## src/rtl/spi_pkg.sv

```systemverilog
// Shared definitions for the SPI echo design: opcodes, controller states, byte width.
package spi_pkg;
    localparam int WIDTH = 8;

    localparam logic [7:0] OP_ECHO  = 8'h01;
    localparam logic [7:0] OP_WRITE = 8'h02;
    localparam logic [7:0] OP_READ  = 8'h03;
    localparam logic [7:0] ACK      = 8'hAA;

    typedef enum logic [1:0] {
        ST_IDLE = 2'd0,
        ST_ARG  = 2'd1,
        ST_RESP = 2'd2
    } state_e;
endpackage

```

## src/rtl/sync_edge.sv

```systemverilog
// Multi-flop CDC synchronizer with a registered rising-edge pulse.
// The pulse lands one edge after the synchronized level rises.
module sync_edge #(
    parameter int   STAGES  = 2,
    parameter logic RST_VAL = 1'b0
) (
    input  logic clk,
    input  logic rst_n,
    input  logic din,
    output logic level,
    output logic rise
);
    logic [STAGES-1:0] chain_q, chain_d;
    logic              prev_q, prev_d;
    logic              rise_q, rise_d;

    always_comb begin
        chain_d = {chain_q[STAGES-2:0], din};
        prev_d  = chain_q[STAGES-1];
        rise_d  = chain_q[STAGES-1] & ~prev_q;
    end

    always_ff @(posedge clk or negedge rst_n) begin
        if (!rst_n) begin
            chain_q <= {STAGES{RST_VAL}};
            prev_q  <= RST_VAL;
            rise_q  <= 1'b0;
        end else begin
            chain_q <= chain_d;
            prev_q  <= prev_d;
            rise_q  <= rise_d;
        end
    end

    assign level = chain_q[STAGES-1];
    assign rise  = rise_q;
endmodule

```

## src/rtl/spi_cmd_ctrl.sv

```systemverilog
// Command decoder for the SPI echo design: syncs rx_ready/cs, decodes opcodes,
// holds the scratch register and issues one tx_load per received byte.
module spi_cmd_ctrl
    import spi_pkg::*;
#(
    parameter int WIDTH       = spi_pkg::WIDTH,
    parameter int SYNC_STAGES = 2
) (
    input  logic             clk,
    input  logic             rst_n,
    input  logic [WIDTH-1:0] rx_byte,
    input  logic             rx_ready,
    input  logic             cs,
    input  logic             tx_busy,
    output logic [WIDTH-1:0] tx_byte,
    output logic             tx_load,
    output logic [WIDTH-1:0] reg_out,
    output logic             overrun
);
    logic rx_stb, rx_lvl_unused;
    logic cs_s, cs_rise_unused;

    sync_edge #(.STAGES(SYNC_STAGES), .RST_VAL(1'b0)) u_rx_sync (
        .clk(clk), .rst_n(rst_n), .din(rx_ready), .level(rx_lvl_unused), .rise(rx_stb)
    );

    sync_edge #(.STAGES(SYNC_STAGES), .RST_VAL(1'b1)) u_cs_sync (
        .clk(clk), .rst_n(rst_n), .din(cs), .level(cs_s), .rise(cs_rise_unused)
    );

    state_e           state_q, state_d;
    state_e           ret_q, ret_d;
    logic [WIDTH-1:0] tx_byte_q, tx_byte_d;
    logic [WIDTH-1:0] reg_q, reg_d;
    logic             ovr_q, ovr_d;

    always_comb begin
        state_d   = state_q;
        ret_d     = ret_q;
        tx_byte_d = tx_byte_q;
        reg_d     = reg_q;
        ovr_d     = ovr_q;
        tx_load   = 1'b0;
        case (state_q)
            ST_IDLE: begin
                if (rx_stb) begin
                    state_d = ST_RESP;
                    ret_d   = ST_IDLE;
                    case (rx_byte)
                        WIDTH'(OP_WRITE): begin
                            tx_byte_d = WIDTH'(ACK);
                            ret_d     = ST_ARG;
                        end
                        WIDTH'(OP_READ): tx_byte_d = reg_q;
                        WIDTH'(OP_ECHO): tx_byte_d = rx_byte;
                        default:         tx_byte_d = rx_byte;
                    endcase
                end
            end
            ST_ARG: begin
                if (rx_stb) begin
                    reg_d     = rx_byte;
                    tx_byte_d = WIDTH'(ACK);
                    ret_d     = ST_IDLE;
                    state_d   = ST_RESP;
                end
            end
            ST_RESP: begin
                // A byte landing here has nowhere to go: flag it and drop it.
                if (rx_stb) ovr_d = 1'b1;
                if (!tx_busy && !cs_s) begin
                    tx_load = 1'b1;
                    state_d = ret_q;
                end
            end
            default: state_d = ST_IDLE;
        endcase
        // Frame abort overrides everything, including a response about to load.
        if (cs_s) state_d = ST_IDLE;
    end

    always_ff @(posedge clk or negedge rst_n) begin
        if (!rst_n) begin
            state_q   <= ST_IDLE;
            ret_q     <= ST_IDLE;
            tx_byte_q <= '0;
            reg_q     <= '0;
            ovr_q     <= 1'b0;
        end else begin
            state_q   <= state_d;
            ret_q     <= ret_d;
            tx_byte_q <= tx_byte_d;
            reg_q     <= reg_d;
            ovr_q     <= ovr_d;
        end
    end

    assign tx_byte = tx_byte_q;
    assign reg_out = reg_q;
    assign overrun = ovr_q;
endmodule
```

## config.mk

```make
export PLATFORM = ihp-sg13g2
export DESIGN_NAME = spi_cmd_ctrl
export DESIGN_NICKNAME = d
export VERILOG_FILES = /design/src/rtl/spi_pkg.sv /design/src/rtl/sync_edge.sv /design/src/rtl/spi_cmd_ctrl.sv
export SDC_FILE = /design/constraint.sdc
export NUM_CORES = 1
export LEC_CHECK = 0
export BUFFER_PORTS_ARGS = -buffer_cell sg13g2_buf_2
export CAP_MARGIN = 20
export CORE_AREA = 20 20 83 86
export CTS_BUF_LIST = sg13g2_buf_8
export DETAILED_ROUTE_END_ITERATION = 10
export DIE_AREA = 0 0 103 106
export PLACE_DENSITY_LB_ADDON = 0.1
export RECOVER_POWER = 50
export REMOVE_ABC_BUFFERS = 1
export SYNTH_ARGS = -nofsm -noshare
export SYNTH_HDL_FRONTEND = slang
export SYNTH_HIERARCHICAL = 1
export SYNTH_SLANG_ARGS = --single-unit
```

## constraint.sdc

```tcl
create_clock -name clk -period 1.6 [get_ports clk]
set_input_delay 0.32 -clock clk [delete_from_list [all_inputs] [get_ports clk]]
set_output_delay 0.32 -clock clk [all_outputs]
set_load 0.1 [all_outputs]
```

## ihp-sg13g2_excerpts/config.mk

```make
# Some lines of ihp-sg13g2/config.mk
# The design's config.mk overrides what is set with ?=.
export DONT_USE_CELLS += \
sg13g2_lgcp_1 \
sg13g2_sighold \
sg13g2_slgcp_1 \
sg13g2_dfrbp_2
export IO_PLACER_V ?= Metal2
export IO_PLACER_H ?= Metal3
export MIN_ROUTING_LAYER    ?= Metal2
export MAX_ROUTING_LAYER    ?= Metal5
```

## ihp-sg13g2_excerpts/tech.lef

```lef
# Some lines of ihp-sg13g2/lef/sg13g2_tech.lef
LAYER Metal2
  TYPE ROUTING ;
  DIRECTION VERTICAL ;
  PITCH 0.48 ;
  WIDTH 0.20 ;
END Metal2
LAYER Metal3
  TYPE ROUTING ;
  DIRECTION HORIZONTAL ;
  PITCH 0.42 ;
  WIDTH 0.20 ;
END Metal3
LAYER Metal4
  TYPE ROUTING ;
  DIRECTION VERTICAL ;
  PITCH 0.48 ;
  WIDTH 0.20 ;
END Metal4
LAYER Metal5
  TYPE ROUTING ;
  DIRECTION HORIZONTAL ;
  PITCH 0.42 ;
  WIDTH 0.20 ;
END Metal5
# Some lines of ihp-sg13g2/lef/sg13g2_stdcell.lef
SITE CoreSite
  CLASS CORE ;
  SIZE 0.48 BY 3.78 ;
END CoreSite
```

## ihp-sg13g2_excerpts/setRC.tcl

```tcl
# Some lines of ihp-sg13g2/setRC.tcl
# kohm/um and pF/um, for estimates until the routed wires are extracted.
set_layer_rc -layer Metal2 -resistance 2.53519E-03 -capacitance 1.69121E-04
set_layer_rc -layer Metal3 -resistance 1.54329E-03 -capacitance 1.82832E-04
set_layer_rc -layer Metal4 -resistance 6.31424E-04 -capacitance 1.66454E-04
set_layer_rc -layer Metal5 -resistance 6.84051E-04 -capacitance 8.57431E-05
set_wire_rc -signal -resistance 2.07259E-03 -capacitance 1.73072E-04
set_wire_rc -clock -resistance 2.48603E-03 -capacitance 1.44812E-04
```

## ihp-sg13g2_excerpts/cells.lib

```liberty
/* Excerpt of the cell library that the flow read, with its values unchanged. It holds, for a
   selection of cell families, the type with the most instances after synthesis (run 1). It also
   covers part of the worst setup path after layout (run 1). Delay tables are given for some arcs of
   that path, cut to the rows and columns near its slews and loads. The other tables are samples,
   cut to their first index points. Everything else is left out. */
/* ihp-sg13g2/lib/sg13g2_stdcell_typ_1p20V_25C.lib */
library (sg13g2_stdcell_typ_1p20V_25C) {
  delay_model : table_lookup;
  capacitive_load_unit (1,pf);
  leakage_power_unit : "1pW";
  time_unit : "1ns";
  voltage_unit : "1V";
  nom_temperature : 25;
  nom_voltage : 1.2;
  operating_conditions (sg13g2_stdcell_typ_1p20V_25C) {
    process : 1;
    temperature : 25;
    voltage : 1.2;
  }
  power_lut_template (POWER_7x7ds1) {
    variable_1 : input_transition_time;
    variable_2 : total_output_net_capacitance;
  }
  lu_table_template (TIMING_DELAY_7x7ds1) {
    variable_1 : input_net_transition;
    variable_2 : total_output_net_capacitance;
  }
  power_lut_template (passive_POWER_7x1ds1) {
    variable_1 : input_transition_time;
  }
  cell (sg13g2_buf_2) {
    area : 9.072;
    pin (X) {
      direction : "output";
      function : "A";
      max_capacitance : 0.6;
      timing () {
        related_pin : "A";
        timing_sense : positive_unate;
        timing_type : combinational;
        cell_rise (TIMING_DELAY_7x7ds1) {
          index_1 ("0.0966, 0.174, 0.3294");
          index_2 ("0.078, 0.1296");
          values ( \
            "0.20844, 0.280341", \
            "0.234213, 0.306203", \
            "0.272788, 0.344359" \
          );
        }
      }
    }
    pin (A) {
      direction : "input";
      capacitance : 0.00261926;
      rise_capacitance : 0.002663;
      fall_capacitance : 0.00257552;
    }
  }
  cell (sg13g2_dfrbpq_1) {
    area : 48.9888;
    cell_leakage_power : 510.516;
    pin (Q) {
      direction : "output";
      function : "IQ";
      max_capacitance : 0.3;
      timing () {
        related_pin : "CLK";
        timing_sense : non_unate;
        timing_type : rising_edge;
        cell_rise (TIMING_DELAY_7x7ds1) {
          index_1 ("0.0186, 0.0966");
          index_2 ("0.001, 0.0234, 0.039");
          values ( \
            "0.156312, 0.221556, 0.264872", \
            "0.193883, 0.259702, 0.303134" \
          );
        }
      }
    }
    pin (CLK) {
      direction : "input";
      capacitance : 0.00276968;
      rise_capacitance : 0.00296935;
      fall_capacitance : 0.00253673;
      internal_power () {
        rise_power (passive_POWER_7x1ds1) {
          index_1 ("0.0186, 0.0966, 0.174");
          values ( \
            "0.0110468, 0.0106605, 0.0106869" \
          );
        }
      }
    }
    pin (D) {
      direction : "input";
      capacitance : 0.00141962;
      rise_capacitance : 0.00140953;
      fall_capacitance : 0.00142972;
    }
    pin (RESET_B) {
      direction : "input";
      capacitance : 0.00508666;
      rise_capacitance : 0.00509659;
      fall_capacitance : 0.00507838;
    }
    ff (IQ,IQN) {
      clear : "RESET_B'";
      clocked_on : "CLK";
      next_state : "D";
    }
  }
  cell (sg13g2_inv_1) {
    area : 5.4432;
    cell_leakage_power : 63.0032;
    pin (Y) {
      direction : "output";
      function : "!(A)";
      max_capacitance : 0.3;
      timing () {
        related_pin : "A";
        timing_sense : negative_unate;
        timing_type : combinational;
        cell_fall (TIMING_DELAY_7x7ds1) {
          index_1 ("0.0186, 0.0966");
          index_2 ("0.001, 0.0234");
          values ( \
            "0.0198838, 0.0721482", \
            "0.0396842, 0.11785" \
          );
        }
      }
    }
    pin (A) {
      direction : "input";
      capacitance : 0.00286745;
      rise_capacitance : 0.0029192;
      fall_capacitance : 0.00281571;
    }
  }
  cell (sg13g2_mux2_1) {
    area : 18.144;
    cell_leakage_power : 246.339;
    pin (X) {
      direction : "output";
      function : "(!S*A0)+(S*A1)";
      max_capacitance : 0.3;
      internal_power () {
        related_pin : "S";
        rise_power (POWER_7x7ds1) {
          index_1 ("0.0186, 0.0966");
          index_2 ("0.001, 0.0234, 0.039");
          values ( \
            "0.00907677, 0.00945737, 0.00948487", \
            "0.00898543, 0.00934673, 0.00940513" \
          );
        }
      }
    }
    pin (A0) {
      direction : "input";
      capacitance : 0.00278055;
      rise_capacitance : 0.00282301;
      fall_capacitance : 0.00273808;
    }
    pin (A1) {
      direction : "input";
      capacitance : 0.00288461;
      rise_capacitance : 0.0029269;
      fall_capacitance : 0.00284232;
    }
    pin (S) {
      direction : "input";
      capacitance : 0.00505031;
      rise_capacitance : 0.00509659;
      fall_capacitance : 0.00500403;
    }
  }
  cell (sg13g2_nand2b_1) {
    area : 9.072;
    cell_leakage_power : 128.618;
    pin (Y) {
      direction : "output";
      function : "!(!A_N*B)";
      max_capacitance : 0.3;
    }
    pin (A_N) {
      direction : "input";
      capacitance : 0.00224218;
      rise_capacitance : 0.0022721;
      fall_capacitance : 0.00221226;
    }
    pin (B) {
      direction : "input";
      capacitance : 0.00302537;
      rise_capacitance : 0.00314371;
      fall_capacitance : 0.00290704;
    }
  }
  cell (sg13g2_nor2_1) {
    area : 7.2576;
    cell_leakage_power : 82.9235;
    pin (Y) {
      direction : "output";
      function : "!(A+B)";
      max_capacitance : 0.3;
    }
    pin (A) {
      direction : "input";
      capacitance : 0.00304068;
      rise_capacitance : 0.00301218;
      fall_capacitance : 0.00306918;
    }
    pin (B) {
      direction : "input";
      capacitance : 0.00291906;
      rise_capacitance : 0.00299277;
      fall_capacitance : 0.00284534;
    }
  }
  cell (sg13g2_nor4_1) {
    area : 10.8864;
    pin (Y) {
      direction : "output";
      function : "!(A+B+C+D)";
      max_capacitance : 0.3;
      timing () {
        related_pin : "A";
        timing_sense : negative_unate;
        timing_type : combinational;
        cell_rise (TIMING_DELAY_7x7ds1) {
          index_1 ("0.0186, 0.0966");
          index_2 ("0.001, 0.0234, 0.039");
          values ( \
            "0.11587, 0.382602, 0.56597", \
            "0.141161, 0.408673, 0.592505" \
          );
        }
      }
    }
    pin (A) {
      direction : "input";
      capacitance : 0.00298675;
      rise_capacitance : 0.0029524;
      fall_capacitance : 0.00302109;
    }
    pin (B) {
      direction : "input";
      capacitance : 0.003003;
      rise_capacitance : 0.00299387;
      fall_capacitance : 0.00301212;
    }
    pin (C) {
      direction : "input";
      capacitance : 0.00297233;
      rise_capacitance : 0.00298617;
      fall_capacitance : 0.00295848;
    }
    pin (D) {
      direction : "input";
      capacitance : 0.00283259;
      rise_capacitance : 0.00292446;
      fall_capacitance : 0.00274073;
    }
  }
}
```

Word-level counts from Yosys, hierarchy flattened

Cells that the tools add are included.

Logic and storage cells: 43
Bits in latches: 0
Output and inout bits: 18
Input bits: 13
Bits in read-only memories: 0
Memories: 0
Register bits: 27
Bits in writable memories: 0

Order comparisons: 0
Div/mod/pow operators: 0
Add/sub/neg operators: 0
Reduce and logical (&&, ||, !) cells: 10
Shift-type cells: 0
$mul: 0
Equality and inequality tests: 8
Bitwise logic cells: 2
Mux-type cells: 14

Operators by type and width:

| kind                 | number |
|---|---|
| $pmux W8 S2          | 2 |
| $eq A8 B2 Y1 const B | 2 |
| $mux W8              | 2 |
| $mux W2              | 5 |
| $pmux W2 S2          | 2 |
| $reduce_and A2 Y1    | 3 |
| $ne A2 B1 Y1 const B | 2 |
| $mux W1              | 3 |
| $ne A3 B1 Y1 const B | 1 |
| $ne A3 B2 Y1 const B | 1 |
| $reduce_and A3 Y1    | 1 |
| $eq A2 B1 Y1 const B | 1 |
| $eq A2 B2 Y1 const B | 1 |
| $logic_not A1 Y1     | 2 |
| $logic_not A2 Y1     | 1 |
| $reduce_bool A2 Y1   | 1 |
| $reduce_or A2 Y1     | 1 |
| $and A1 B1 Y1        | 1 |
| $logic_and A1 B1 Y1  | 1 |
| $not A1 Y1           | 1 |

Logic depth before layout (Yosys ltp)

Gate-level depths: netlist (run 1).

Depth in word-level cells: 5
Gate-level depth with buffers: 5
Gate-level depth less buffers: 3

By module

Netlist (run 1), hierarchy kept.

By module, submodules not included:

| module                | instances | sequential area each (µm²) | cells each | area each (µm²) |
|---|---|---|---|---|
| spi_cmd_ctrl          | 1         | 979.8                      | 93         | 1783.5 |
| sync_edge (u_cs_sync) | 1         | 196.0                      | 7          | 219.5 |
| sync_edge (u_rx_sync) | 1         | 196.0                      | 5          | 208.7 |

Worst setup path before layout (run 1)

No wires, ideal clock.

Path type: register to output
Start: register state_q[1]
End: output port tx_load
Required time: 1280 ps
Path buffers: 1
Stages on the path, launching flop included: 4
Slack: -290 ps
Arrival time: 1570 ps
Path through: dfrbpq_1 -> buf_8 -> inv_1 -> nor4_1

Cells in the longest elaborated chain, start to end: 2

RTL lines:

| item                   | RTL line           | text |
|---|---|---|
| from (decl)            | spi_cmd_ctrl.sv:31 | `state_e state_q, state_d;` |
| from (signal assigned) | spi_cmd_ctrl.sv:90 | `state_q <= state_d;` |
| $eq A2 B2 Y1           | spi_cmd_ctrl.sv:44 | `case (state_q)` |
| $mux W1                | spi_cmd_ctrl.sv:44 |  |
| to (decl)              | spi_cmd_ctrl.sv:16 | `output logic tx_load,` |

Every way passes these cells.

Worst setup path after layout (run 1)

Same ends and word-level chain as after synthesis.

Cells and area after synthesis (run 1), for the excerpt's cell types

Instances and area:

| cell type        | number | total area (µm²) |
|---|---|---|
| dfrbpq_1         | 28     | 1371.7 |
| mux2_1           | 11     | 199.6 |
| nor2_1           | 10     | 72.6 |
| inv_1            | 10     | 54.4 |
| nand2b_1         | 5      | 45.4 |
| nor4_1           | 2      | 21.8 |
| buf_2            | 1      | 9.1 |
| other types (17) | 38     | 437.2 |
| total            | 105    | 2211.7 |

Slew, load and delay along the final worst setup path (run 1)

With extracted wires. A load is pins plus wire; the timer also models wire resistance, so a delay can differ from the table's value at that load.

Path type: register to output
Clock arrival at the launching flip-flop: 0.1423 ns

Arcs:

| cell type | pins     | edges        | wire delay to the input (ns) | input transition (ns) | output load (pF) | cell delay (ns) |
|---|---|---|---|---|---|---|
| dfrbpq_1  | CLK -> Q | rise -> rise | 0.0000                       | 0.0278                | 0.0140           | 0.1984 |
| inv_1     | A -> Y   | rise -> fall | 0.0002                       | 0.0652                | 0.0077           | 0.0519 |
| nor4_1    | A -> Y   | fall -> rise | 0.0000                       | 0.0374                | 0.0032           | 0.1482 |
| buf_2     | A -> X   | rise -> rise | 0.0000                       | 0.1183                | 0.1029           | 0.2494 |

Arrival time: 0.7919 ns
Required time: 1.2800 ns
Slack: 0.4881 ns

==> run summary, run 1 <==
The flow ran to the end, and the final reports show no timing, DRC or antenna violations. The hold-critical path endpoint is u_cs_sync/chain_q[1]. The cell area after technology mapping came out at 2100 um2. Among cell families on the critical path, the largest total delay comes from buffers and inverters.

Across all layers, the routed design uses 855 vias. The transition time at the pin with the least slew margin came out at roughly 0.3 ns. The uppermost layer routed is Metal4.

The power density of the placed cells is 664 nW/um2. The first-pass GRT wire length came out at roughly 6000 um. The clock network burns between 20% and 30% of the power. The total congestion overflow came out at 0. The worst register-to-register path ends at tx_byte[2]. The violation count after the first detailed-route iteration is 30. The cts-stage hold buffer count is 0. The maximum buffer depth of the clock tree is 2.

The number of warnings reported in the yosys synthesis log is 5. The mean cell area of the mapped netlist is 20.6 um2. The starting utilization of the core area is 55.7%. The Metal2 wire length is 1900 um. In this run the tool buffered the top-level ports with 30 buffer cells.

The number of DRC violations after detailed routing is 0. In this run the standard cell core region covers 3770 um2. CTS saw 26 sinks. The die is 103 um wide. The repair_antennas step left the layout with diodes totalling 0. The largest net degree at the start of global routing came out at 9.

In this design, the stage delay of the slowest critical-path cell is 0.25 ns. Detailed placement ended at an HPWL of approximately 2900 um. The average detailed-routed wire length per instance came out at 25.5 um.

The worst setup slack after placement came out at 0.344 ns. The well-tap cell count came out at 0. The count of fill cells added during filler insertion came out at roughly 200.

The static leakage is 0.0929 uW. The total iterations of the first detailed-routing run is 4. The later-pin clock latency in the skew report came out at 0.15 ns. The switching share of power is between 20% and 30%.

The area of the die came out at 10900 um2. The final RePlAce weighted congestion is 0.512. Cells with a size suffix above 1 make up a little over a quarter of the layout. The net count of the finished layout is 156.

The via count of the first global-routing pass came to about 940. The most common cell after layout, fill and taps aside is buf_2. The setup slack of the most critical reg-to-reg path is approximately 0.5 ns.

The switching power came out at 416 uW. The headroom to the max-slew limit is between 80% and 90%. Leaving out fill and tap cells, the most frequent cells in the layout are 29 x buf_2, 26 x dfrbpq_1, 12 x inv_1. The design draws between 1500 and 2000 uW. The worst setup skew after layout came out at 0.00355 ns. The clock transition at the register clock pins on the worst setup and hold paths after CTS came out at 0.03 ns. The post-detailed-route count of antenna-violating nets came out at 0. The footprint of the flip-flops and latches came out at 1270 um2. At the worst endpoint, the required time is 1.28 ns. The wire length on Metal3 is 1730 um. The peak supply drop came out at 6.20 mV. The startpoint identified for the worst hold timing path is u_cs_sync/chain_q[0].

The detailed-routed wire length on Metal4 is 15 um. The total count of hold-check failures in the final report came out at 0. TritonCTS built the clock tree.

The category of the worst setup path launch point is a flip-flop. The slowest stage of the critical path belongs to the cell buf_2. The area added between synthesis and finish is 18.8%. The maximum achievable frequency is between 800 and 900 MHz. The path class of the tightest hold or removal check is flip-flop to flip-flop. The height of the die is 106 um. The worst hold path was traced through 0 stages.

In this run the count of I/O pins placed on the die edge is 31. The number of gates given a new drive strength after cts is 0. The number of max-slew violations in the final report is 0. The sequential cell fraction of total power came out at 57.5%.

The H-tree level count is 2. Max-cap violations in this run came to 0. The number of failing setup endpoints in the final timing report is 0. The max-fanout violation count is 0. The capturing element type of the critical path is an output pin. The internal portion of total power came out at 1240 uW. The number of buffers inserted by post-CTS setup repair came out at 0.

The floorplan has 16 rows. The final wirelength is 3650 um. Combinational cells account for 19.0% of the total power.

After layout, the worst setup slack is 0.488 ns. The worst path uses 69.5% of the clock period. Setup repair after global routing left no endpoint under its margin.

The critical path goes through inv_1 -> nor4_1 -> buf_2. In the final layout, the multi-input gates occupy about 710 um2. The maximum net fanout on the critical path came out at 3. After layout, the minimum clock period comes to 1.11 ns.

The number of buffer and inverter instances along the worst setup path came out at 2. The average via count per standard cell came out at approximately 6. For the worst flop-to-flop path, the logic depth is 5. The number of CTS-inserted buffers came out at 5. The synthesized instance count came out at 102.

The initial antenna violation count was 0. The cell sitting at the root of the clock tree is a buf_8. The total routing resource utilization after global routing came out at 5.12%.

The worst path arrival time is 0.79 ns. The critical path in this run is classified as flip-flop to output pin. The beginning of the worst register-to-register path is state_q[1].
worst register-to-register path: stages, from the launching register on:
cell and delay [ns]:
dfrbpq_1 0.19, buf_1 0.15, nor2b_2 0.17, buf_1 0.20, mux2_1 0.20, o21ai_1 0.04
registers in the layout, indices dropped and copies added (netlist names):
signal and flops:
overrun 1, reg_out 8, ret_q 1, state_q 2
tx_byte 8, u_cs_sync/chain_q 2, u_rx_sync/chain_q 2, u_rx_sync/prev_q 1
u_rx_sync/rise 1
area by class of cell:
| class | count | share of cell area (%) |
|---|---|---|
| clock buffer | 5 | 4.72 |
| clock inverter | 2 | 0.436 |
| inverter | 10 | 2.18 |
| multi-input combinational | 62 | 28.5 |
| sequential | 26 | 51.0 |
| timing repair buffer | 38 | 13.2 |
worst max path at each step:
stage / start / endpoint / slack, ns / cells after the start
6_report: state_q[1] / tx_load / 0.49 / 3
5_1_grt: rx_byte[3] / tx_byte[5] / 0.41 / 4
4_1_cts: state_q[1] / tx_load / 0.47 / 3
3_5_place_dp: rx_byte[3] / tx_byte[5] / 0.34 / 4
3_3_place_gp: rx_byte[3] / tx_byte[7] / 0.37 / 4
2_1_floorplan: state_q[1] / tx_load / -0.30 / 2
power by group through the flow:
stage | Sequential [uW] | Clock, uW | Combinational (uW)
floorplan | 1140 | 0 | 55.5
global placement | 960 | 0 | 315
detailed placement | 962 | 0 | 317
CTS | 955 | 394 | 318
global route | 960 | 415 | 331
finish | 954 | 389 | 315
per-layer routing:
layer	vias up	track usage (%)
Metal1	454	-
Metal2	397	12.5
Metal3	4	8.59
Metal4	0	0
Metal5	-	0
metrics by stage:
stage,util (%),hold WS [ns],TNS [ns],std cells,cell area (um2)
2_1_floorplan,-,0.184,-0.302,98,2040
3_3_place_gp,62.8,0.184,0,136,2370
3_5_place_dp,62.8,0.185,0,136,2370
4_1_cts,66.2,0.193,0,143,2500
5_1_grt,66.2,0.194,0,143,2500
6_report,66.2,0.192,0,143,2500
No activity file was read; power rests on OpenSTA's default activity.
==> run 2, diff against run 1 <==
--- a/config.mk
+++ b/config.mk
@@ -5,12 +5,13 @@
 export SDC_FILE = /design/constraint.sdc
 export NUM_CORES = 1
 export LEC_CHECK = 0
+export ABC_AREA = 1
 export BUFFER_PORTS_ARGS = -buffer_cell sg13g2_buf_2
 export CAP_MARGIN = 20
-export CORE_AREA = 20 20 83 86
+export CORE_MARGIN = 20
+export CORE_UTILIZATION = 55
 export CTS_BUF_LIST = sg13g2_buf_8
 export DETAILED_ROUTE_END_ITERATION = 10
-export DIE_AREA = 0 0 103 106
 export PLACE_DENSITY_LB_ADDON = 0.1
 export RECOVER_POWER = 50
 export REMOVE_ABC_BUFFERS = 1
==> constraint.sdc (replaced) <==
create_clock -name clk -period 1.1 [get_ports clk]
set_input_delay 0.22 -clock clk [delete_from_list [all_inputs] [get_ports clk]]
set_output_delay 0.22 -clock clk [all_outputs]
set_load 0.1 [all_outputs]
==> run summary, run 2 <==
The clock tree from TritonCTS is built (unchanged). The total number of vias came out at 938 (was 855). The static leakage was 0.0751 uW (was 0.0929 uW).

The net count of the finished layout is 184 (was 156). The total iterations of the first detailed-routing run was 4 (unchanged). The worst path in the final design needs a cycle of 1.05 ns, including I/O delays and setup. Commonest non-fill, non-tap cells in the layout: 29 x buf_2, 26 x dfrbpq_1, 25 x nand2_1 (was 29 x buf_2, 26 x dfrbpq_1, 12 x inv_1). The total congestion overflow came to 0 (unchanged). The height of the die came to 102 um (was 106 um). The beginning of the worst register-to-register path was u_rx_sync/rise (was state_q[1]).

The headroom to the max-slew limit was 90.2% (was 88.1%). The mean cell area of the mapped netlist came to 16.9 um2 (was 20.6 um2). The cts-stage hold buffer count is 0 (unchanged). The number of CTS-inserted buffers came out at 5 (unchanged).

The sequential cell fraction of total power is 58.4% (was 57.5%). The area of the die is 10500 um2 (was 10900 um2). The number of failing setup endpoints in the final timing report came out at 0 (unchanged). Unrepaired setup endpoints after global routing: false (unchanged). The clock tree root buffer cell is buf_8 (unchanged). The largest net degree at the start of global routing is 9 (unchanged). The later-pin clock latency in the skew report came out at 0.15 ns (about the same). The class of the tightest hold or removal check was input pin to flip-flop (was flip-flop to flip-flop). The peak supply drop came to 4.85 mV (was 6.20 mV). The violation count after the first detailed-route iteration is 32 (was 30). The initial antenna violation count is 0 (unchanged). The worst setup skew after layout came to 0.00283 ns (was 0.00355 ns). The average detailed-routed wire length per instance is 22.4 um (was 25.5 um).

Status: finished clean (unchanged). The final wirelength came to 3820 um (was 3650 um). The maximum net fanout on the critical path came out at 4 (was 3).

The boundary pin count is 31 (unchanged). The well-tap cell count came out at 0 (unchanged). The antenna diode count is 0 (unchanged).

The first-pass GRT wire length came out at 6040 um (was 5920 um). The delay contributed by the slowest stage of the critical path is 0.22 ns (was 0.25 ns). The average via count per standard cell came to 5.49 (was 5.98). The total routing resource utilization after global routing is 5.37% (was 5.12%).

The capturing element type of the critical path is an output pin (unchanged). The switching share of power is 23.7% (was 25.1%). The total power of the final layout was 2300 uW (was 1660 uW). The hold path startpoint is rx_ready (was u_cs_sync/chain_q[0]).

Ordered list of cells on the worst path: inv_1 -> nor3_2 -> nor2b_2 -> buf_8 (was inv_1 -> nor4_1 -> buf_2). The area of the core was 3510 um2 (was 3770 um2). The cell area after technology mapping is 2140 um2 (was 2100 um2). The port buffer count was 30 (unchanged).

The post-layout utilization of the core is 74.2% (was 66.2%). The die extent in x is 102 um (was 103 um). The number of warnings reported in the yosys synthesis log came out at 5 (unchanged). The half-perimeter wire length after placement came out at 3010 um (was 2890 um). The H-tree level count is 2 (unchanged). The via count of the first global-routing pass came out at 999 (was 941). The clock power share came to 24.5% (was 23.5%).

The type of the worst setup path was flip-flop to output pin (unchanged). The clock transition at the register clock pins on the worst setup and hold paths after CTS came to 0.03 ns (about the same). The cell with the largest stage delay on the worst path was dfrbpq_1 (was buf_2). The category of the worst setup path launch point is a flip-flop (unchanged). The internal portion of total power is 1750 uW (was 1240 uW). The number of max-slew violations in the final report came out at 0 (unchanged). The TritonCTS sink count is 26 (unchanged). The family with the most delay on the worst path is simple AND/OR/NAND/NOR gates (was buffers and inverters). The worst path arrival time is 0.83 ns (was 0.79 ns). The area added between synthesis and finish came out at 21.6% (was 18.8%). The switching power is 546 uW (was 416 uW). The share of total power in combinational logic is 17.1% (was 19.0%).

The required time of the critical path came to 0.88 ns (was 1.28 ns). The worst path uses 95.3% of the clock period. The most common cell after layout, fill and taps aside is buf_2 (unchanged). The number of buffer and inverter instances along the worst setup path came out at 2 (unchanged). The post-detailed-route count of antenna-violating nets came out at 0 (unchanged). The max-cap violation count was 0 (unchanged).

The launching element of the worst setup path is state_q[1] (unchanged). The max-fanout violation count is 0 (unchanged). The maximum buffer depth of the clock tree came to 2 (unchanged). Static timing analysis puts the maximum clock frequency at 954 MHz. The transition time at the pin with the least slew margin is 0.246 ns (was 0.299 ns). The total count of hold-check failures in the final report came out at 0 (unchanged). The final RePlAce weighted congestion came out at 0.510 (was 0.512).

The power density of the placed cells came out at 884 nW/um2 (was 664 nW/um2). The number of DRC violations after detailed routing came out at 0 (unchanged). The row count came to 15 (was 16). The synthesized instance count came to 127 (was 102). The starting utilization of the core area is 61.0% (was 55.7%). The share of cells above drive strength 1 came out at 31.0% (was 27.3%).
run 2: cell count changes in the layout (fill, tap and decap cells not counted), sizes merged, moves of 3 or more:
cell    previous run  this run
inv               12        20
o21ai              4         8
nand2              1        27
nand3              5         9
nor4               3         0
mux2              12         1
nor2              10        13
a22oi              1         4
a221oi             3         0
run 2: power groups by stage:
stage	combinational [uW]	sequential (uW)	clock, uW
detailed placement	395	1350	0
global route	414	1350	600
CTS	399	1350	574
floorplan	73.8	1570	0
global placement	391	1350	0
finish	393	1340	563
run 2: stage by stage:
stage	hold WS [ns]	TNS, ns	instance area, um2	instances	worst slack (ns)
6_report	0.163	0	2600	171	0.0517
3_3_place_gp	0.184	0	2450	164	0.124
2_1_floorplan	0.184	-0.490	2100	124	-0.300
5_1_grt	0.157	0	2600	171	0.00868
3_5_place_dp	0.191	0	2450	164	0.0637
4_1_cts	0.159	0	2610	171	0.0631
run 2: cell type report:
type / instances / area, um2
flip-flops and latches: 26 / 1270
clock inverters: 2 / 10.9
repair buffers: 40 / 367
clock buffers: 5 / 118
inverters: 18 / 111
multi-input cells: 80 / 724
fillers: 156 / 907
run 2: final timing paths:
check,to,slack (ns),cells past startpoint
min in group asynchronous,reg_out[0],0.35,1
setup / recovery,tx_load,0.05,4
hold / removal,u_rx_sync/chain_q[0],0.16,1
max in group asynchronous,tx_byte[1],0.43,2
setup reg to reg,tx_byte[0],0.18,6
hold reg to reg,u_rx_sync/chain_q[1],0.20,0
run 2: worst reg2reg max path, stage by stage, from the launching register on:
cell and delay (ns):
dfrbpq_1 0.20, inv_4 0.04, nor2_2 0.09, inv_2 0.09, nor2_1 0.19, nand3_1 0.13
o21ai_1 0.05
run 2: metal layers:
| metal | routed length [um] | GRT usage [%] | up-vias |
|---|---|---|---|
| Metal5 | 0 | 0 | - |
| Metal4 | 51 | 0 | 0 |
| Metal3 | 1640 | 8.14 | 10 |
| Metal2 | 2130 | 14.1 | 423 |
| Metal1 | - | - | 505 |
run 2: timing repair:
item	in CTS	in global routing
resized for setup	4	0
setup endpoints to repair	1	0
setup buffers	0	0
==> run 3, diff against run 2 <==
--- a/config.mk
+++ b/config.mk
@@ -9,7 +9,7 @@
 export BUFFER_PORTS_ARGS = -buffer_cell sg13g2_buf_2
 export CAP_MARGIN = 20
 export CORE_MARGIN = 20
-export CORE_UTILIZATION = 55
+export CORE_UTILIZATION = 54
 export CTS_BUF_LIST = sg13g2_buf_8
 export DETAILED_ROUTE_END_ITERATION = 10
 export PLACE_DENSITY_LB_ADDON = 0.1
@@ -17,5 +17,4 @@
 export REMOVE_ABC_BUFFERS = 1
 export SYNTH_ARGS = -nofsm -noshare
 export SYNTH_HDL_FRONTEND = slang
-export SYNTH_HIERARCHICAL = 1
 export SYNTH_SLANG_ARGS = --single-unit
==> run summary, run 3 <==
The number of buffers inserted by post-CTS setup repair is 0 (unchanged). The synthesized design spends more area on one cell type than any other, namely dfrbpq_1. The count of fill cells added during filler insertion came to 167 (was 156). The post-synthesis compound-gate area fraction is roughly 6.5%.

The static leakage is 0.0761 uW (was 0.0751 uW). The clock transition at the register clock pins on the worst setup and hold paths after CTS is 0.03 ns (about the same). The average via count per standard cell is 5.67 (was 5.49). The most congested layer reported by global routing is Metal2 (unchanged). The net count of the finished layout is 189 (was 184). The maximum buffer depth of the clock tree was 2 (unchanged).

The global-route track usage on Metal2 came out at 14.1% (about the same). The final worst setup slack came out at 0.0419 ns (was 0.0517 ns). The boundary pin count is 31 (unchanged). The half-perimeter wire length after placement is 3180 um (was 3010 um). Yosys attributes the largest share of cell area to dfrbpq_1 59%, nand2_1 9.1%, nor2_1 7.5%. The simple-gate share of the synthesized area came out at roughly 28%. The total number of vias came to 998 (was 938). The post-route minimum period is 1.06 ns (was 1.05 ns).

The cell area after placement was 2450 um2 (about the same). The hold path depth came out at 1 (unchanged). The hold-critical path endpoint is u_rx_sync.chain_q[0] (was u_rx_sync/chain_q[0]).

The combined area of the multi-input logic cells came to 742 um2 (was 724 um2). The type of the worst setup path is flip-flop to output pin (unchanged). The synthesized netlist contains 17 unique library cells. The share of cells above drive strength 1 was 24.4% (was 31.0%). The maximum achievable frequency is 945 MHz (was 954 MHz). The average detailed-routed wire length per instance was 22.0 um (was 22.4 um).

The footprint of the flip-flops and latches is 1270 um2 (unchanged). The post-layout utilization of the core came out at 72.7% (was 74.2%). The total negative slack is 0 ns (unchanged).

The worst setup slack after placement came out at 0.168 ns (was 0.0637 ns). The first-pass GRT wire length is 6310 um (was 6040 um). The total congestion overflow came to 0 (unchanged). The worst-case reg-to-reg path depth was 5 (was 6). The via count of the first global-routing pass came out at 1037 (was 999). The beginning of the worst register-to-register path is state_q[0] (was u_rx_sync/rise).

The class of the tightest hold or removal check is input pin to flip-flop (unchanged). The starting utilization of the core area came out at 60.6% (was 61.0%). The worst setup skew after layout is 0.00101 ns (was 0.00283 ns). The capture instance of the worst register-to-register path is reg_out[6] (was tx_byte[0]). The worst path arrival time is 0.84 ns (was 0.83 ns). The most common cell after layout, fill and taps aside was buf_2 (unchanged). The final design instance area without fill is 2570 um2 (was 2600 um2). The mean cell area of the mapped netlist is 16.0 um2 (was 16.9 um2).

The synthesized instance count came out at 134 (was 127). The delay contributed by the slowest stage of the critical path came out at 0.26 ns (was 0.22 ns). The Metal3 routing resource usage after global routing is 8.41% (was 8.14%). Summing the areas of all xor and xnor instances in the mapped netlist gives 0% of the synthesized area.

Status: finished clean (unchanged). The total iterations of the first detailed-routing run is 4 (unchanged). The worst hold margin was 0.164 ns (was 0.163 ns).

The cell area after technology mapping is 2140 um2 (about the same). The global-route Metal4 utilization is 0% (unchanged). The die extent in x is 103 um (was 102 um). The row count came to 15 (unchanged).

The number of gates given a new drive strength after cts came out at 0 (was 4). The final RePlAce weighted congestion is 0.505 (was 0.510). The post-synthesis sequential element count is 26. The initial antenna violation count is 0 (unchanged).

The number of DRC violations after detailed routing is 0 (unchanged). The area of the die came out at 10600 um2 (was 10500 um2). The number of failing setup endpoints in the final timing report is 0 (unchanged). The final wirelength is 3870 um (was 3820 um).

The final worst-path cycle share came to 96.2% (was 95.3%). The number of max-slew violations in the final report came out at 0 (unchanged). Unrepaired setup endpoints after global routing: false (unchanged).

The height of the die came out at 103 um (was 102 um). The port buffer count is 30 (unchanged). The max-cap violation count is 0 (unchanged). The clock tree from TritonCTS is built (unchanged). The transition time at the pin with the least slew margin came out at 0.416 ns (was 0.246 ns).

The number of CTS-inserted buffers came to 5 (unchanged). The number of warnings reported in the yosys synthesis log came to 1 (was 5). The capturing element type of the critical path is an output pin (unchanged). The register area share after synthesis is 59.4%.

The power density of the placed cells came to 904 nW/um2 (was 884 nW/um2). The cts-stage hold buffer count is 0 (unchanged). nand2_1 is the most common cell in the netlist. Commonest non-fill, non-tap cells in the layout: 29 x buf_2, 27 x nand2_1, 26 x dfrbpq_1 (was 29 x buf_2, 26 x dfrbpq_1, 25 x nand2_1). The maximum net fanout on the critical path came out at 8 (was 4). The hold path startpoint is rx_ready (unchanged).

The TritonCTS sink count came to 26 (unchanged). The total routing resource utilization after global routing came out at 5.44% (was 5.37%). The cell with the largest stage delay on the worst path was buf_2 (was dfrbpq_1). The antenna diode count is 0 (unchanged). The setup slack of the most critical reg-to-reg path is 0.17 ns (was 0.18 ns). The H-tree level count came out at 2 (unchanged). The total count of hold-check failures in the final report is 0 (unchanged). The most used flip-flop cell after synthesis is dfrbpq_1. The post-detailed-route count of antenna-violating nets came out at 0 (unchanged). The largest net degree at the start of global routing came out at 9 (unchanged).

Ordered list of cells on the worst path: nor4_1 -> buf_2 (was inv_1 -> nor3_2 -> nor2b_2 -> buf_8). Measured against the total synthesized area, the mux share comes to 0%. The top-area cell type share of the netlist area came out at 59.4%. The area added between synthesis and finish is 20.0% (was 21.6%). The category of the worst setup path launch point is a flip-flop (unchanged). By count the netlist is led by 27 x nand2_1, 26 x dfrbpq_1, 22 x nor2_1. The area of the core is 3540 um2 (was 3510 um2).

The max-fanout violation count came out at 0 (unchanged). The combinational family with the most area after synthesis is simple AND/OR/NAND/NOR gates. The clock tree root buffer cell is buf_8 (unchanged). The later-pin clock latency in the skew report is 0.14 ns (was 0.15 ns). The well-tap cell count came out at 0 (unchanged). The headroom to the max-slew limit is 83.4% (was 90.2%). The violation count after the first detailed-route iteration came to 62 (was 32). The peak supply drop came out at 11.5 mV (was 4.85 mV). The required time of the critical path is 0.88 ns (about the same).
-- run 3: worst max path at each step --
stage | cells past startpoint | slack, ns | to | start
2_1_floorplan | 1 | -0.63 | tx_load | state_q[0]
3_3_place_gp | 3 | 0.17 | tx_load | tx_busy
3_5_place_dp | 9 | 0.17 | tx_byte[1] | rx_byte[1]
4_1_cts | 3 | 0.04 | tx_load | state_q[1]
5_1_grt | 2 | 0.02 | tx_load | state_q[0]
6_report | 2 | 0.04 | tx_load | state_q[0]
-- run 3: kinds of logic after synthesis --
kind of cell / count (synthesis)
compound gates: 14
flops: 26
buf+inv: 19
simple gates: 75
-- run 3: layer usage --
layer   wire [um]  share of wire [%]  vias to the layer above
Metal3       1650                 42                       39
Metal2       2080                 54                      428
Metal4        152                3.9                        0
Metal1          -                  -                      531
Metal5          0                  0                        -
-- run 3: area by class of cell --
type,count,area share [%]
sequential,26,49.5
multi-input combinational,89,28.9
timing repair buffer,36,12.2
clock buffer,5,4.59
inverter,18,4.38
clock inverter,2,0.423
-- run 3: metrics by stage --
| stage | instances | power, uW |
|---|---|---|
| after detailed placement | 169 | 1770 |
| after global placement | 169 | 1770 |
| final | 176 | 2320 |
| after CTS | 176 | 2340 |
| after global routing | 176 | 2390 |
| after floorplan | 133 | 1660 |
-- run 3: where the power goes --
| group | switching [uW] | total, uW | internal, uW |
|---|---|---|---|
| registers | 29.1 | 1350 | 1320 |
| logic | 322 | 407 | 84.4 |
| clock network | 222 | 563 | 341 |
-- run 3: critical path, delay by kind of cell (launching register included) --
kind                   cells  cell delay, ns
buffers and inverters      1            0.26
DFF                        1            0.24
and+or+nand+nor            1            0.19
